**src/rtl/stream_rr_arbiter_if.sv**
```systemverilog
// Handshake bundle between NUM_SRC packet sources, the arbiter and one downstream consumer.
// The arbiter takes the slave view; the environment driving sources and sinking output takes the master view.
interface stream_rr_arbiter_if #(
  parameter int NUM_SRC = 4,
  parameter int DW      = 32
);
  localparam int SW = $clog2(NUM_SRC);

  logic [NUM_SRC*DW-1:0] data_s;
  logic [NUM_SRC-1:0]    vld_s;
  logic [NUM_SRC-1:0]    last_s;
  logic [NUM_SRC-1:0]    ready_s;

  logic [DW-1:0]         data_m;
  logic                  last_m;
  logic [SW-1:0]         src_m;
  logic                  vld_m;
  logic                  ready_m;

  modport slave (
    input  data_s, vld_s, last_s, ready_m,
    output ready_s, data_m, last_m, src_m, vld_m
  );

  modport master (
    output data_s, vld_s, last_s, ready_m,
    input  ready_s, data_m, last_m, src_m, vld_m
  );
endinterface

```
**src/rtl/stream_rr_arbiter.sv**
```systemverilog
// Round-robin packet-locking arbiter feeding a one-entry output register; first beat out 2 cycles after vld_s.
// Backpressure: ready_s of the granted source follows (!vld_m | ready_m); beat-per-cycle inside a packet.
module stream_rr_arbiter #(
  parameter int NUM_SRC = 4,
  parameter int DW      = 32,
  parameter int CW      = 16
) (
  input  logic                  clk,
  input  logic                  rst_n,
  stream_rr_arbiter_if.slave    s_if,
  output logic [CW-1:0]         cnt_o,
  output logic                  busy
);

  localparam int SW = $clog2(NUM_SRC);

  typedef enum logic {
    IDLE = 1'b0,
    LOCK = 1'b1
  } state_t;

  state_t            r_state;
  state_t            w_state_nxt;
  logic [SW-1:0]     r_ptr;
  logic [SW-1:0]     w_ptr_nxt;
  logic [SW-1:0]     r_grant;
  logic [SW-1:0]     w_grant_nxt;

  logic              w_req_any;
  logic [SW-1:0]     w_req_idx;
  logic [SW-1:0]     w_cand;

  logic              w_gnt_vld;
  logic              w_gnt_last;
  logic [DW-1:0]     w_gnt_data;
  logic              w_out_free;
  logic              w_xfer;
  logic [NUM_SRC-1:0] w_ready_s;

  logic              r_vld_m;
  logic [DW-1:0]     r_data_m;
  logic              r_last_m;
  logic [SW-1:0]     r_src_m;
  logic [CW-1:0]     r_cnt;

  // Wraps explicitly so non-power-of-two source counts never select a missing index.
  function automatic logic [SW-1:0] rr_idx(input logic [SW-1:0] base, input int k);
    int s;
    s = int'(base) + k;
    if (s >= NUM_SRC) begin
      s = s - NUM_SRC;
    end
    return SW'(s);
  endfunction

  // First requester at or after the pointer wins.
  always_comb begin
    w_req_any = 1'b0;
    w_req_idx = '0;
    w_cand    = '0;
    for (int k = 0; k < NUM_SRC; k++) begin
      w_cand = rr_idx(r_ptr, k);
      if (!w_req_any && s_if.vld_s[w_cand]) begin
        w_req_any = 1'b1;
        w_req_idx = w_cand;
      end
    end
  end

  assign w_gnt_vld  = s_if.vld_s[r_grant];
  assign w_gnt_last = s_if.last_s[r_grant];
  assign w_gnt_data = s_if.data_s[r_grant*DW +: DW];

  // The output register can accept a beat when empty or draining this cycle.
  assign w_out_free = !r_vld_m || s_if.ready_m;
  assign w_xfer     = (r_state == LOCK) && w_gnt_vld && w_out_free;

  always_comb begin
    w_ready_s = '0;
    if (r_state == LOCK && w_out_free) begin
      w_ready_s[r_grant] = 1'b1;
    end
  end

  assign s_if.ready_s = w_ready_s;

  always_ff @(posedge clk or negedge rst_n) begin
    if (!rst_n) begin
      r_state <= IDLE;
      r_ptr   <= '0;
      r_grant <= '0;
    end else begin
      r_state <= w_state_nxt;
      r_ptr   <= w_ptr_nxt;
      r_grant <= w_grant_nxt;
    end
  end

  always_comb begin
    w_state_nxt = r_state;
    w_ptr_nxt   = r_ptr;
    w_grant_nxt = r_grant;
    case (r_state)
      IDLE: begin
        if (w_req_any) begin
          w_grant_nxt = w_req_idx;
          w_state_nxt = LOCK;
        end
      end
      LOCK: begin
        // Grant is held until the last beat moves; a stalled source keeps it indefinitely.
        if (w_xfer && w_gnt_last) begin
          w_state_nxt = IDLE;
          w_ptr_nxt   = (r_grant == SW'(NUM_SRC - 1)) ? '0 : r_grant + 1'b1;
        end
      end
      default: begin
        w_state_nxt = IDLE;
      end
    endcase
  end

  // A new beat overwrites a draining one, so back-to-back beats leave no bubble.
  always_ff @(posedge clk or negedge rst_n) begin
    if (!rst_n) begin
      r_vld_m  <= 1'b0;
      r_data_m <= '0;
      r_last_m <= 1'b0;
      r_src_m  <= '0;
    end else if (w_xfer) begin
      r_vld_m  <= 1'b1;
      r_data_m <= w_gnt_data;
      r_last_m <= w_gnt_last;
      r_src_m  <= r_grant;
    end else if (r_vld_m && s_if.ready_m) begin
      r_vld_m  <= 1'b0;
    end
  end

  always_ff @(posedge clk or negedge rst_n) begin
    if (!rst_n) begin
      r_cnt <= '0;
    end else if (r_vld_m && s_if.ready_m) begin
      r_cnt <= r_cnt + 1'b1;
    end
  end

  assign s_if.vld_m  = r_vld_m;
  assign s_if.data_m = r_data_m;
  assign s_if.last_m = r_last_m;
  assign s_if.src_m  = r_src_m;
  assign cnt_o       = r_cnt;
  assign busy        = (r_state == LOCK) || r_vld_m;

endmodule
```
**src/flat_wrapper.sv**
```systemverilog
// flat-port wrapper written by rule: the top's interface ports become plain ports
module stream_rr_arbiter_flat 
#(
  parameter int NUM_SRC = 4,
  parameter int DW      = 32,
  parameter int CW      = 16
)
  (clk, rst_n, cnt_o, busy, s_if_data_s, s_if_vld_s, s_if_last_s, s_if_ready_m, s_if_ready_s, s_if_data_m, s_if_last_m, s_if_src_m, s_if_vld_m);
  stream_rr_arbiter_if #(.NUM_SRC(NUM_SRC), .DW(DW)) s_if_i ();
  input  logic clk;
  input  logic rst_n;
  output logic [CW-1:0] cnt_o;
  output logic busy;
  input wire logic [$bits(s_if_i.data_s)-1:0] s_if_data_s;
  input wire logic [$bits(s_if_i.vld_s)-1:0] s_if_vld_s;
  input wire logic [$bits(s_if_i.last_s)-1:0] s_if_last_s;
  input wire logic [$bits(s_if_i.ready_m)-1:0] s_if_ready_m;
  output wire logic [$bits(s_if_i.ready_s)-1:0] s_if_ready_s;
  output wire logic [$bits(s_if_i.data_m)-1:0] s_if_data_m;
  output wire logic [$bits(s_if_i.last_m)-1:0] s_if_last_m;
  output wire logic [$bits(s_if_i.src_m)-1:0] s_if_src_m;
  output wire logic [$bits(s_if_i.vld_m)-1:0] s_if_vld_m;
  assign s_if_i.data_s = s_if_data_s;
  assign s_if_i.vld_s = s_if_vld_s;
  assign s_if_i.last_s = s_if_last_s;
  assign s_if_i.ready_m = s_if_ready_m;
  assign s_if_ready_s = s_if_i.ready_s;
  assign s_if_data_m = s_if_i.data_m;
  assign s_if_last_m = s_if_i.last_m;
  assign s_if_src_m = s_if_i.src_m;
  assign s_if_vld_m = s_if_i.vld_m;
  stream_rr_arbiter #(.NUM_SRC(NUM_SRC), .DW(DW), .CW(CW)) u_core (.clk(clk), .rst_n(rst_n), .s_if(s_if_i), .cnt_o(cnt_o), .busy(busy));
endmodule
```
**config.mk**
```make
export PLATFORM = ihp-sg13g2
export DESIGN_NAME = stream_rr_arbiter_flat
export DESIGN_NICKNAME = d
export VERILOG_FILES = /design/src/rtl/stream_rr_arbiter_if.sv /design/src/rtl/stream_rr_arbiter.sv /design/src/flat_wrapper.sv
export SDC_FILE = /design/constraint.sdc
export NUM_CORES = 1
export LEC_CHECK = 0
export BUFFER_PORTS_ARGS = -buffer_cell sg13g2_buf_1
export CAP_MARGIN = 40
export CORE_UTILIZATION = 42
export DETAILED_ROUTE_END_ITERATION = 8
export HOLD_SLACK_MARGIN = 0.05
export PLACE_DENSITY = 0.9
export SYNTH_ARGS = -nofsm -noshare
export SYNTH_HDL_FRONTEND = slang
export SYNTH_SLANG_ARGS = --single-unit
```
**constraint.sdc**
```tcl
create_clock -name clk -period 1.3 [get_ports clk]
set_clock_uncertainty 0.05 [all_clocks]
set_input_delay 0.39 -clock clk [delete_from_list [all_inputs] [get_ports clk]]
set_output_delay 0.39 -clock clk [all_outputs]
set_load 0.02 [all_outputs]
```
# Yosys cells after proc, flatten, opt, wreduce, memory -nomap -nowiden
# Cells that the tools add are included.
totals:
  output_inout_bits: 57
  inputBits: 139
  regBits: 57
  word_cells: 81
classes:
  muxes: 33
  bitwise_logic: 1
  shift: 1
  order_cmp: 10
  reduce_logical: 18
  n_eq_ne: 1
  addsub: 9
ops:
  columns: ["cell", "n"]
  rows:
  - ["128-bit by 8-bit indexed part select with 32-bit output", 1]
  - ["2-bit two-way mux", 9]
  - ["16-bit by 1-bit adder with 16-bit output (second input constant)", 1]
  - ["2-bit by 3-bit less-than comparator with 1-bit output (second input constant)", 5]
  - ["1-bit two-way mux", 15]
  - ["1-bit binary-select mux with 2-bit select", 6]
  - ["3-bit greater-or-equal comparator (second input constant)", 3]
  - ["1-bit logical AND", 9]
  - ["2-bit by 1-bit subtractor with 2-bit output (second input constant)", 4]
  - ["2-bit by 2-bit adder with 3-bit output (second input constant)", 2]
  - ["1-bit zero test", 4]
  - ["4-bit two-way mux", 1]
  - ["2-bit AND reduction", 2]
  - ["2-bit by 1-bit adder with 3-bit output (second input constant)", 1]
  - ["2-bit by 3-bit greater-or-equal comparator with 1-bit output (second input constant)", 1]
  - ["2-bit by 1-bit adder with 2-bit output (second input constant)", 1]
  - ["1-bit demux with 2-bit select", 1]
  - ["2-bit == test (second input constant)", 1]
  - ["2-bit by 1-bit greater-or-equal comparator with 1-bit output (second input constant)", 1]
  - ["1-bit logical OR", 2]
  - ["1-bit one-hot mux with 2 select lines", 1]
  - ["2-bit nonzero test", 1]
  - ["1-bit inverter", 1]

# Logic depth before layout (Yosys ltp)
# Gate-level depths: netlist of run 1.
depth:
  ltp_word: 16
  ltp_mapped: 7

# Worst setup path before layout of run 1
# Ideal clock, no wire load.
synth_timing:
  path_kind: "in2reg"
  start: "input s_if_ready_m"
  end: "register u_core.r_cnt[10] (netlist: u_core.cnt_o[10])"
  setup_slack_ns: -0.030
  t_required_ns: 1.125
  t_arrival_ns: 1.155
  stages: 4
  setup_ns: 0.125
  path_cell_list: "nand4_1 > nor3_2 > nand4_1 > xnor2_1"
synth_via:
  elab_chain_cells: 1
synth_rtl:
  columns: ["item", "line_no", "source"]
  rows:
  - ["start, declared", "flat_wrapper.sv:17", "input wire logic [$bits(s_if_i.ready_m)-1:0] s_if_ready_m;"]
  - ["1-bit logical AND", "stream_rr_arbiter.sv:143", "end else if (r_vld_m && s_if.ready_m) begin"]
  - ["end signal, assigned", "stream_rr_arbiter.sv:144", "r_cnt <= r_cnt + 1'b1;"]
  - ["end, declared", "stream_rr_arbiter.sv:44", "logic [CW-1:0] r_cnt;"]
# Every way passes these cells.
# A chain may end at the register's enable or synchronous reset.

# Final worst setup path of run 1
layout_timing:
  start: "input s_if_ready_m"
  end: "output s_if_ready_s[3]"
layout_via:
  elab_chain_cells: 3
layout_rtl:
  columns: ["item", "line_no", "source"]
  rows:
  - ["1-bit logical OR", "stream_rr_arbiter.sv:75", "assign w_out_free = !r_vld_m || s_if.ready_m;"]
  - ["1-bit logical AND", "stream_rr_arbiter.sv:80", "if (r_state == LOCK && w_out_free) begin"]
  - ["4-bit two-way mux", "stream_rr_arbiter.sv:80", null]
  - ["end, declared", "flat_wrapper.sv:18", "output wire logic [$bits(s_if_i.ready_s)-1:0] s_if_ready_s;"]
# Every way passes these cells.

==> results.txt, run 1 <==
The worst endpoint data arrival time came out at roughly 0.95 ns. The routed design could run at a clock period as short as 1.39 ns. The count of final hold-check violations is 0. The count of nets left with antenna violations once routing finished came out at 0. The origin of the worst setup path is s_if_ready_m. STA classifies the critical path startpoint as an input pin. The clock network power share is 15.9%. By area, the combinational part of the netlist is dominated by multiplexers. The total negative slack for setup checks is -0.319 ns.

The final standard cell count with taps included and fillers excluded came out at roughly 480. On the worst path, the slowest cell contributes a delay of roughly 0.14 ns. The number of global-route vias before repair is approximately 3,000. The clock net sink count came out at 57.

After detailed routing, the number of vias per cell comes to ~5.6. The first global-routing pass estimated ~21 mm of wire. The most frequent cell on the critical path is sg13g2_buf_2.

The core footprint is 13,100 µm². Sequential cells burn 40.8% of the power. The static leakage came out at around 380 nW. The chip height came out at 151 µm. From synthesis to final layout, the design area changed by 42.1%. The first routing iteration left approximately 100 violations. CTS placed an instance of sg13g2_buf_4 at the clock tree root.

The part of the total power dissipated in combinational logic is between 40 and 50%. Summed over all layers, the routed wires come to between 10 and 15 mm. Leaving out fill and tap cells, the most frequent cell in the layout is sg13g2_buf_1.

Routability-driven placement finished with a final weighted congestion of 0.611. Power spread over the standard cell area amounts to 1140 nW/µm². The final reports fail on fanout limit, setup timing. The initial cell density of the core is roughly 43%. The number of max-slew violations in the final report is 0. The share of post-route cells with drive strength above 1 came out at 11.8%. The critical path class is in -> out.

The final routed wire length divided by cell count is 30.4 µm. The portion of the post-synthesis area used by sequential elements came out at between 40% and 50%. The count of maximum capacitance violations came out at 0. Setup repair after global routing could not meet its margin everywhere. The number of antenna violations at the first check in global routing is 0. The final routed DRC violation total came out at 0. The placement row count is 30. The number of buffers and inverters on the critical path is 2. The number of max-fanout violations in the final report is 1. The total global routing track utilization is between 8 and 9%.

The top cell types in the final layout, fill and taps aside, are sg13g2_buf_1, sg13g2_dfrbpq_1, sg13g2_mux2_1, sg13g2_mux4_1, sg13g2_buf_8. The critical path goes through buf_2 > nand2b_2 > nand3_1 > nor2_1 > buf_2. For this run, the top clock speed supported by timing is 719 MHz. The clock network latency to the later pin of the worst-skew pair came out at between 0.3 and 0.4 ns.

After clock tree synthesis, the clock-pin slew on the worst setup and hold paths is about 0.030 ns. The total number of vias is roughly 2,700. The final HPWL from detailed placement is 12.1 mm. When the netlist entered floorplanning its net count stood at 355.

The post-layout utilization of the core is just over 60%. The mux share of post-synthesis cell area is between 30% and 40%. The synthesized-area fraction occupied by xor and xnor cells is under 10%. TritonCTS built the clock tree. In this run the most critical hold path is launched from s_if_ready_m. The total number of cells along the worst setup path is 5. The worst register-to-register path ends at u_core.cnt_o[14]$_DFFE_PN0P_. The number of levels the H-tree was split into is 4. The number of distinct standard cells referenced by the synthesized netlist is 24. The pin count of the biggest net entering global routing came out at 17.

The number of storage elements in the synthesis netlist is between 50 and 60. Measured against its own limit, the worst slew margin works out to around nine tenths. The CTS buffer count came out at 17. The number of buffers inserted for hold repair after clock tree synthesis is 0. The internal power of the cells totals roughly 0.0067 W.

The area taken by flip-flops and latches came out at 2800 µm². The global route total overflow is 0. In this run the count of I/O pins placed on the die edge is roughly 200. The combined area of all synthesized cells came out at 5640 µm². The die extent in x came out at between 150 and 200 µm. The repair_antennas step left the layout with diodes totalling 0. The worst setup path is captured at an output port. The die area is roughly 23,000 µm².

The mean instance size in the synthesized netlist came out at between 20 and 30 µm². The count of filler cells inserted in the layout is about 620. The design received a total of 0 well taps at floorplan. The run finished, with violations left.

The number of warnings reported in the yosys synthesis log came out at 1. Of all nets on the critical path, the largest fanout is 4. The number of placed cells counting well taps is roughly 450. Setup violations remaining at the end of the flow were counted as 5. The most critical setup path has its endpoint at s_if_ready_s[3]. The final layout net count came out at slightly above 600. The synthesized-area fraction occupied by ao, oa, aoi and oai cells is under 10%. The first-pass iteration count of the detailed router is 6. The tightest min-delay check is of the in -> reg type. The count of input and output buffers came out at around 200.

The largest vdd supply drop is roughly 20,000 µV. The power spent charging and discharging nets is ~0.0025 W. The area fraction in and, or, nand and nor cells after synthesis came out at under 10%. In this run the critical register-to-register path is launched from u_core.s_if.vld_m$_DFFE_PN0P_. The maximum clock insertion buffer count is 2. Counting cells, the worst reg-to-reg path comes to 8. The count of mapped cells out of synthesis came out at 216.

The cell with the largest stage delay on the worst path is sg13g2_nand3_1. Broken down by cell family, the worst path's largest delay share belongs to simple AND/OR/NAND/NOR gates. The multi-input combinational cells in the finished layout cover a total of approximately 2700 µm². For the pin with the worst max-slew slack, the measured transition is 0.226 ns.

The setup slack of the critical path after layout is -0.0904 ns. The required time of the critical path is about 0.86 ns. The slack of the worst reg-to-reg path came out at 0.03 ns.

Of the available clock period, the critical path in the final layout requires 107%. Net switching is between 20 and 30% of the power.
timing repair:
| item | 4_1_cts | 5_1_grt |
|---|---|---|
| setup buffers | 4 | 3 |
| pin swaps | 3 | 5 |
| gates resized for setup | 14 | 7 |
| endpoints found under the setup margin | 4 | 7 |
flip-flops by register name, indices dropped and copies added, names as in the netlist:
name,count
u_core.cnt_o,16
u_core.r_ptr,2
u_core.r_grant,2
u_core.r_state,1
u_core.s_if.vld_m,1
u_core.s_if.src_m,2
u_core.s_if.last_m,1
u_core.s_if.data_m,32
cells by family (layout without fill, tap and decap cells):
group,count (synthesis),after routing
compound gates,9,9
xor+xnor,17,17
buf+inv,19,279
flops,57,57
mux,70,70
simple gates,44,44
worst min path at each step:
stage | slack (ns) | end | cells past startpoint
final | 0.22 | u_core.cnt_o[0]$_DFFE_PN0P_ | 3
after global routing | 0.21 | u_core.cnt_o[0]$_DFFE_PN0P_ | 3
after CTS | 0.22 | u_core.cnt_o[0]$_DFFE_PN0P_ | 3
after detailed placement | 0.23 | u_core.cnt_o[15]$_DFFE_PN0P_ | 1
after global placement | 0.22 | u_core.cnt_o[15]$_DFFE_PN0P_ | 1
after floorplan | 0.27 | u_core.cnt_o[15]$_DFFE_PN0P_ | 1
power by group through the flow:
stage               Sequential [W]  Combinational (W)  Clock (W)
floorplan                  0.00404            0.00239          0
global route               0.00381            0.00423    0.00156
finish                     0.00374            0.00397    0.00146
CTS                        0.00374            0.00393    0.00148
global placement           0.00373            0.00378          0
detailed placement         0.00374            0.00388          0
metrics by stage:
stage,area [µm²],hold slack [ns],worst slack (ns),power [W]
final,8020,0.222,-0.0904,0.00916
after global routing,8020,0.208,-0.141,0.00961
after CTS,7950,0.223,-0.105,0.00916
after detailed placement,7450,0.227,-0.147,0.00763
after global placement,7450,0.220,-0.0572,0.00751
after floorplan,5650,0.270,-0.0118,0.00643
routing by layer:
metal / up-vias / GRT usage, % / wire length [µm]
Metal1: 1417 / - / -
Metal2: 1203 / 22.1 / 7970
Metal3: 42 / 13.2 / 6290
Metal4: 0 / 0.0609 / 190
Metal5: - / 0 / 0
synth_stat cells, drive strengths merged:
library cell / instances / share of area (%)
nor2b: 2 / 0.32
a21o: 1 / 0.23
xor2: 3 / 0.77
buf: 14 / 2.4
and4: 1 / 0.26
xnor2: 14 / 3.6
dfrbpq: 57 / 50
inv: 5 / 0.48
or2: 1 / 0.19
mux4: 34 / 23
nand4: 5 / 0.97
nor2: 7 / 0.90
nand3: 5 / 0.80
nor3: 4 / 0.77
nand2b: 5 / 0.80
a21oi: 3 / 0.48
a221oi: 2 / 0.51
o21ai: 3 / 0.48
and2: 3 / 0.48
mux2: 36 / 12
nand2: 11 / 1.4
worst register-to-register path, stage by stage, from the launching register on:
cell and delay, ns:
sg13g2_dfrbpq_2 0.19, sg13g2_buf_1 0.09, sg13g2_buf_8 0.09, sg13g2_nand4_1 0.12
sg13g2_buf_2 0.12, sg13g2_nor3_2 0.13, sg13g2_buf_8 0.12, sg13g2_nand4_1 0.13
sg13g2_xnor2_1 0.12
area by class of cell:
cell class | instances | share of cell area, %
Clock buffer | 17 | 4.89
Multi-Input combinational cell | 140 | 33.8
Inverter | 5 | 0.362
Sequential cell | 57 | 34.9
Clock inverter | 7 | 0.475
Timing Repair Buffer | 250 | 25.5
No activity file was read; power rests on OpenSTA's default activity.
==> inputs of run 2 (changes only) <==
--- a/config.mk
+++ b/config.mk
@@ -7,10 +7,11 @@
 export LEC_CHECK = 0
 export BUFFER_PORTS_ARGS = -buffer_cell sg13g2_buf_1
 export CAP_MARGIN = 40
-export CORE_UTILIZATION = 42
+export CORE_UTILIZATION = 50
+export CTS_CLUSTER_SIZE = 8
 export DETAILED_ROUTE_END_ITERATION = 8
 export HOLD_SLACK_MARGIN = 0.05
-export PLACE_DENSITY = 0.9
+export PLACE_DENSITY = 0.95
 export SYNTH_ARGS = -nofsm -noshare
 export SYNTH_HDL_FRONTEND = slang
 export SYNTH_SLANG_ARGS = --single-unit
==> constraint.sdc (replaced) <==
create_clock -name clk -period 1.8 [get_ports clk]
set_clock_uncertainty 0.05 [all_clocks]
set_input_delay 0.54 -clock clk [delete_from_list [all_inputs] [get_ports clk]]
set_output_delay 0.54 -clock clk [all_outputs]
set_load 0.02 [all_outputs]
==> run 2 against run 1 <==
Against the previous run:
- the run ends with fanout limit unresolved
- critical path depth is the same
- via count decreased by 1.8%
- final area is 5.1% lower
- combinational power fell by 36%
- utilization is 9.2 points higher
- clock power fell by 29%
==> results.txt, run 2 (same netlist as run 1, synthesis figures left out) <==
The number of max-slew violations in the final report is 0 (unchanged). The actual transition at the worst max-transition pin is 0.264 ns (was 0.226 ns). The startpoint type of the worst setup path is an input pin (unchanged). The final critical path takes up between 90 and 100% of the cycle. The number of global-route vias before repair came out at 2,889 (was 2,955).

The internal power came out at 0.00460 W (was 0.00668 W). Most used cells in the layout excluding fill and tap cells: sg13g2_buf_1, sg13g2_dfrbpq_1, sg13g2_mux2_1, sg13g2_mux4_1, sg13g2_buf_8 (unchanged). The CTS buffer count came out at 17 (unchanged).

The maximum clock insertion buffer count came to 2 (unchanged). The share of post-route cells with drive strength above 1 is 6.65% (was 11.8%). The minimum clock period is about 1.7 ns. The detailed-route wire length is 14.2 mm (was 14.5 mm). The final routed wire length divided by cell count is 31.4 µm (was 30.4 µm).

The critical path class is in -> out (unchanged). The final HPWL from detailed placement was 12.4 mm (was 12.1 mm). The number of flip-flops under the largest register name came out at 32 (unchanged). Outcome: complete, but fails checks (unchanged). The I/O pin count came out at 196 (unchanged). The required time of the critical path came out at 1.21 ns (was 0.86 ns). The part of the total power dissipated in sequential elements is 43.1% (was 40.8%).

The number of antenna violations at the first check in global routing came to 0 (unchanged). The die area came to 19,900 µm² (was 22,800 µm²). The count of input and output buffers is 195 (unchanged).

The placer congestion estimate came out at 0.664 (was 0.611). The class of the most critical hold timing path is reg -> reg (was in -> reg). The largest vdd supply drop came to 10,600 µV (was 19,700 µV).

CP cell instances: buf_1 > nand2b_1 > nand3_1 > nor2_1 > buf_1 (was buf_2 > nand2b_2 > nand3_1 > nor2_1 > buf_2). The DRC marker count from the first detailed-route iteration was 150 (was 101). The count of final hold-check violations came out at 0 (unchanged). The static leakage is 255 nW (was 381 nW). The worst endpoint data arrival time is 1.15 ns (was 0.95 ns). The die extent in x came out at 141 µm (was 151 µm).

The most common cell after layout, fill and taps aside is sg13g2_buf_1 (unchanged). The clock network power share is 16.4% (was 15.9%). The first-pass iteration count of the detailed router came to 4 (was 6). The total negative slack for setup checks is 0 ns (was -0.319 ns). The critical-path maximum fanout came out at 4 (unchanged).

The clock tree from TritonCTS is done (unchanged). The number of buffers inserted for hold repair after clock tree synthesis is 0 (unchanged). The worst slew margin relative to its limit came to 89.5% (was 91.0%). The remaining antenna violation count after routing was 0 (unchanged). The final routed DRC violation total came out at 0 (unchanged). The stage delay of the slowest cell on the critical path was 0.16 ns (was 0.14 ns). The chip height is 141 µm (was 151 µm).

The number of inserted diodes is 0 (unchanged). The final layout net count came to 585 (was 610). The total number of vias came out at 2,615 (was 2,662). The achievable clock frequency is roughly 580 MHz. The placement row count is 27 (was 30). Setup repair after global routing missed its margin: false (was true). The average via count per standard cell is 5.80 (was 5.59).

The post-layout utilization of the core came out at 70.6% (was 61.4%). The kind of end point of the critical path is an output port (unchanged). Violations in the final reports: fanout limit (was fanout limit, setup timing). The clock tree root driver cell was sg13g2_buf_4 (unchanged).

The part of the total power dissipated in combinational logic is 40.5% (was 43.3%). The number of levels the H-tree was split into is 4 (unchanged). The number of max-fanout violations in the final report came out at 1 (unchanged). The number of endpoints failing setup at the final stage came out at 0 (was 5). The cell with the largest stage delay on the worst path is sg13g2_nand3_1 (unchanged).

The critical path buffer and inverter count came to 2 (unchanged). The post-cts resize count came out at 0 (was 14). The global route total overflow is 0 (unchanged). The power spent charging and discharging nets was 0.00171 W (was 0.00248 W). The initial cell density of the core is 52.3% (was 43.2%). The clock-pin slew reported for the worst setup and hold paths after clock tree synthesis is 0.03 ns (about the same).

The wire length of the first global-routing pass came out at 21.3 mm (was 21.1 mm). The clock net sink count was 57 (unchanged). The cell family contributing the most delay on the critical path is simple AND/OR/NAND/NOR gates (unchanged). The post-CTS setup-driven buffer insertion count is 0 (was 4). The count of filler cells inserted in the layout came out at 465 (was 624). The most frequent cell on the critical path was sg13g2_buf_1 (was sg13g2_buf_2). The total global routing track utilization came out at 9.90% (was 8.60%). The total number of tap cells is 0 (unchanged).

The pin count of the biggest net entering global routing is 17 (unchanged). The core footprint is 10,800 µm² (was 13,100 µm²). The clock network latency to the later pin of the worst-skew pair came to 0.32 ns (was 0.33 ns). The power per unit of standard cell area was 828 nW/µm² (was 1140 nW/µm²). The fraction of power spent switching nets came to 27.1% (about the same). The count of maximum capacitance violations is 0 (unchanged). The relative area change from synthesis to final layout was 34.9% (was 42.1%).
==> run 2: cell count changes in the layout (fill, tap and decap cells not counted), sizes merged <==
cell  change
buf      -25
==> run 2: through the flow <==
| step | total power (W) | cells | cell area [µm²] | setup slack (ns) | hold slack (ns) |
|---|---|---|---|---|---|
| after floorplan | 0.00464 | 216 | 5640 | 0.273 | 0.270 |
| after global placement | 0.00521 | 427 | 7180 | 0.0850 | 0.218 |
| after detailed placement | 0.00530 | 427 | 7180 | 0.0636 | 0.233 |
| after CTS | 0.00636 | 451 | 7610 | 0.0380 | 0.242 |
| after global routing | 0.00662 | 451 | 7610 | 0.00582 | 0.256 |
| final | 0.00630 | 451 | 7610 | 0.0643 | 0.240 |
==> run 2: worst paths after layout <==
path / startpoint / to / slack (ns) / cells past startpoint
hold reg to reg: u_core.cnt_o[15]$_DFFE_PN0P_ / u_core.cnt_o[15]$_DFFE_PN0P_ / 0.24 / 1
setup / recovery: s_if_ready_m / s_if_ready_s[3] / 0.06 / 5
min in group asynchronous: rst_n / u_core.s_if.data_m[8]$_DFFE_PN0P_ / 0.49 / 1
max in group asynchronous: rst_n / u_core.s_if.data_m[14]$_DFFE_PN0P_ / 0.86 / 3
hold / removal: u_core.cnt_o[15]$_DFFE_PN0P_ / u_core.cnt_o[15]$_DFFE_PN0P_ / 0.24 / 1
setup reg to reg: u_core.r_grant[0]$_DFFE_PN0P_ / u_core.s_if.data_m[8]$_DFFE_PN0P_ / 0.41 / 5
==> run 2: power groups by stage <==
stage	logic (W)	registers, W	clock network [W]
after floorplan	0.00172	0.00292	0
after global placement	0.00249	0.00271	0
after detailed placement	0.00257	0.00273	0
after CTS	0.00258	0.00272	0.00105
after global routing	0.00273	0.00277	0.00112
final	0.00256	0.00271	0.00103
==> run 2: area by class of cell <==
class | instances | area [µm²] | area share, %
Clock buffer | 17 | 392 | 5.15
Clock inverter | 7 | 38.1 | 0.501
Inverter | 5 | 29.0 | 0.381
Multi-Input combinational cell | 140 | 2680 | 35.2
Sequential cell | 57 | 2790 | 36.7
Timing Repair Buffer | 225 | 1680 | 22.0
==> run 2: layer usage <==
layer / track usage [%] / wire length [µm] / up-vias
Metal4: 0.0937 / 380 / 0
Metal5: 0 / 0 / -
Metal2: 24.7 / 7230 / 1192
Metal3: 15.8 / 6570 / 58
Metal1: - / - / 1365
==> inputs of run 3 (changes only) <==
==> constraint.sdc (replaced) <==
create_clock -name clk -period 1.8 [get_ports clk]
set_clock_uncertainty 0.05 [all_clocks]
set_input_delay 0.18 -clock clk [delete_from_list [all_inputs] [get_ports clk]]
set_output_delay 0.18 -clock clk [all_outputs]
set_load 0.02 [all_outputs]
==> run 3 against run 2 <==
Against the previous run:
- the flow still finishes with violations (fanout limit)
- maximum frequency is 3.6% higher
- highest routed layer unchanged
- largest cell class unchanged
- first-iteration DRC count fell by 9.3%
- count of clock-buffer cells in the layout stayed put
- total power increased by 0.64%
- final area about the same
==> results.txt, run 3 (same netlist as run 1, synthesis figures left out) <==
The number of inserted diodes came to 0 (unchanged). The total number of tap cells is 0 (unchanged). The multi-input logic area is 2680 µm² (unchanged). The placer congestion estimate came out at 0.659 (was 0.664). The worst hold slack came out at 0.0932 ns (was 0.240 ns). The startpoint type of the worst setup path is a register (was input pin). The clock tree from TritonCTS is done (unchanged). The number of endpoints failing setup at the final stage is 0 (unchanged). The kind of end point of the critical path is an output port (unchanged).

The core footprint came out at 10,800 µm² (unchanged). The post-layout utilization of the core is 70.5% (was 70.6%). The total number of vias is 2,611 (was 2,615).

The die extent in x came out at 141 µm (unchanged). The CTS buffer count came out at 17 (unchanged). The worst endpoint data arrival time came out at 1.45 ns (was 1.15 ns). The number of max-fanout violations in the final report came out at 1 (unchanged). Violations in the final reports: fanout limit (unchanged). The share of post-route cells with drive strength above 1 came to 5.32% (was 6.65%).

The DRC marker count from the first detailed-route iteration came to 136 (was 150). The actual transition at the worst max-transition pin is 0.448 ns (was 0.264 ns). The chip height came to 141 µm (unchanged). The clock-pin slew reported for the worst setup and hold paths after clock tree synthesis is 0.03 ns (about the same). The number of max-slew violations in the final report is 0 (unchanged). The most common cell after layout, fill and taps aside is sg13g2_buf_1 (unchanged). The count of final hold-check violations was 0 (unchanged). The global route total overflow is 0 (unchanged). The remaining antenna violation count after routing is 0 (unchanged). The wire length of the first global-routing pass was 21.4 mm (was 21.3 mm).

The clock tree root driver cell is sg13g2_buf_4 (unchanged). The required time of the critical path was 1.57 ns (was 1.21 ns). The relative area change from synthesis to final layout is 34.8% (was 34.9%).

The first-pass iteration count of the detailed router was 4 (unchanged). The worst slew margin relative to its limit is 82.1% (was 89.5%). The post-cts resize count is 0 (unchanged).

The die area came out at 19,900 µm² (unchanged). The power per unit of standard cell area is 834 nW/µm² (was 828 nW/µm²). The total placed instance area is 7160 µm² (was 7180 µm²). The largest vdd supply drop came out at 12,400 µV (was 10,600 µV).

The count of maximum capacitance violations is 0 (unchanged). Setup repair after global routing missed its margin: false (unchanged). The final routed wire length divided by cell count came to 31.9 µm (was 31.4 µm).

The final layout net count is 585 (unchanged). The static leakage is 256 nW (was 255 nW). The clock net sink count is 57 (unchanged).

The number of flip-flops under the largest register name is 32 (unchanged). Most used cells in the layout excluding fill and tap cells: sg13g2_buf_1, sg13g2_dfrbpq_1, sg13g2_mux2_1, sg13g2_mux4_1, sg13g2_buf_8 (unchanged). The critical-path maximum fanout is 8 (was 4). The number of levels the H-tree was split into is 4 (unchanged). The total global routing track utilization is 9.97% (was 9.90%). The pin count of the biggest net entering global routing came out at 17 (unchanged).

The clock network latency to the later pin of the worst-skew pair came out at 0.32 ns (about the same). The critical path class is reg -> out (was in -> out). The share of the clock period used by the worst path after layout came to 93.1% (was 96.4%). The count of input and output buffers came out at 195 (unchanged). The area taken by flip-flops and latches is 2790 µm² (unchanged). The number of placed cells counting well taps is 426 (was 427). The average via count per standard cell is 5.79 (was 5.80).

The I/O pin count is 196 (unchanged). The final HPWL from detailed placement came out at 12.3 mm (was 12.4 mm). The maximum clock insertion buffer count is 2 (unchanged). The minimum clock period is 1.68 ns (was 1.74 ns). The final standard cell count with taps included and fillers excluded was 451 (unchanged). The class of the most critical hold timing path is in -> reg (was reg -> reg). The number of global-route vias before repair came out at 2,905 (was 2,889). The placement row count is 27 (unchanged).

The detailed-route wire length is 14.4 mm (was 14.2 mm). Outcome: complete, but fails checks (unchanged). The number of antenna violations at the first check in global routing is 0 (unchanged). The count of filler cells inserted in the layout is 464 (was 465). The achievable clock frequency is 597 MHz (was 576 MHz). The initial cell density of the core is 52.3% (unchanged).

The final routed DRC violation total is 0 (unchanged). The post-route standard cell area excluding fillers came out at 7600 µm² (was 7610 µm²). The total negative slack for setup checks is 0 ns (unchanged).
run 3: cell count changes in the layout (fill, tap and decap cells not counted), sizes merged:
cell / before / now
buf: 242 / 241
dlygate4sd3: 0 / 1
run 3: metal layers:
layer	up-vias	wire [µm]	GRT usage (%)
Metal1	1365	-	-
Metal2	1200	7240	24.3
Metal3	46	6880	16.5
Metal4	0	245	0
Metal5	-	0	0
run 3: through the flow:
stage | total power, W | setup slack, ns
6_report | 0.00634 | 0.124
3_3_place_gp | 0.00522 | 0.403
3_5_place_dp | 0.00532 | 0.312
2_1_floorplan | 0.00464 | 0.562
4_1_cts | 0.00639 | 0.0964
5_1_grt | 0.00665 | 0.0160
run 3: final timing paths:
| path | startpoint | end | slack [ns] | cells after the start |
|---|---|---|---|---|
| setup / recovery | u_core.r_grant[0]$_DFFE_PN0P_ | s_if_ready_s[1] | 0.12 | 5 |
| hold / removal | s_if_vld_s[2] | u_core.s_if.src_m[1]$_DFFE_PN0P_ | 0.09 | 3 |
| setup reg to reg | u_core.r_grant[0]$_DFFE_PN0P_ | u_core.s_if.data_m[9]$_DFFE_PN0P_ | 0.37 | 5 |
| hold reg to reg | u_core.s_if.src_m[0]$_DFFE_PN0P_ | u_core.s_if.src_m[0]$_DFFE_PN0P_ | 0.24 | 2 |
| max in group asynchronous | rst_n | u_core.cnt_o[5]$_DFFE_PN0P_ | 1.10 | 3 |
| min in group asynchronous | rst_n | u_core.s_if.data_m[9]$_DFFE_PN0P_ | 0.15 | 1 |
run 3: repair_timing:
item	4_1_cts	5_1_grt
setup buffers	0	0
hold endpoints to repair	2	0
hold buffers	1	0
run 3: report_power, final:
part,switching [W],internal [W]
combinational,0.00113,0.00145
clock,0.000369,0.000679
sequential,0.000240,0.00247
total,0.00174,0.00460
run 3: layout make-up:
cell class	instances	area share, %
repair buffers	225	22.0
flip-flops and latches	57	36.7
inverters	5	0.358
multi-input cells	140	35.3
clock inverters	7	0.501
clock buffers	17	5.16
run 3: worst max-delay path, stage by stage, from the launching register on:
cell and delay, ns:
sg13g2_dfrbpq_1 0.21, sg13g2_buf_1 0.21, sg13g2_buf_1 0.24, sg13g2_inv_1 0.18
sg13g2_nor3_1 0.13, sg13g2_buf_1 0.15
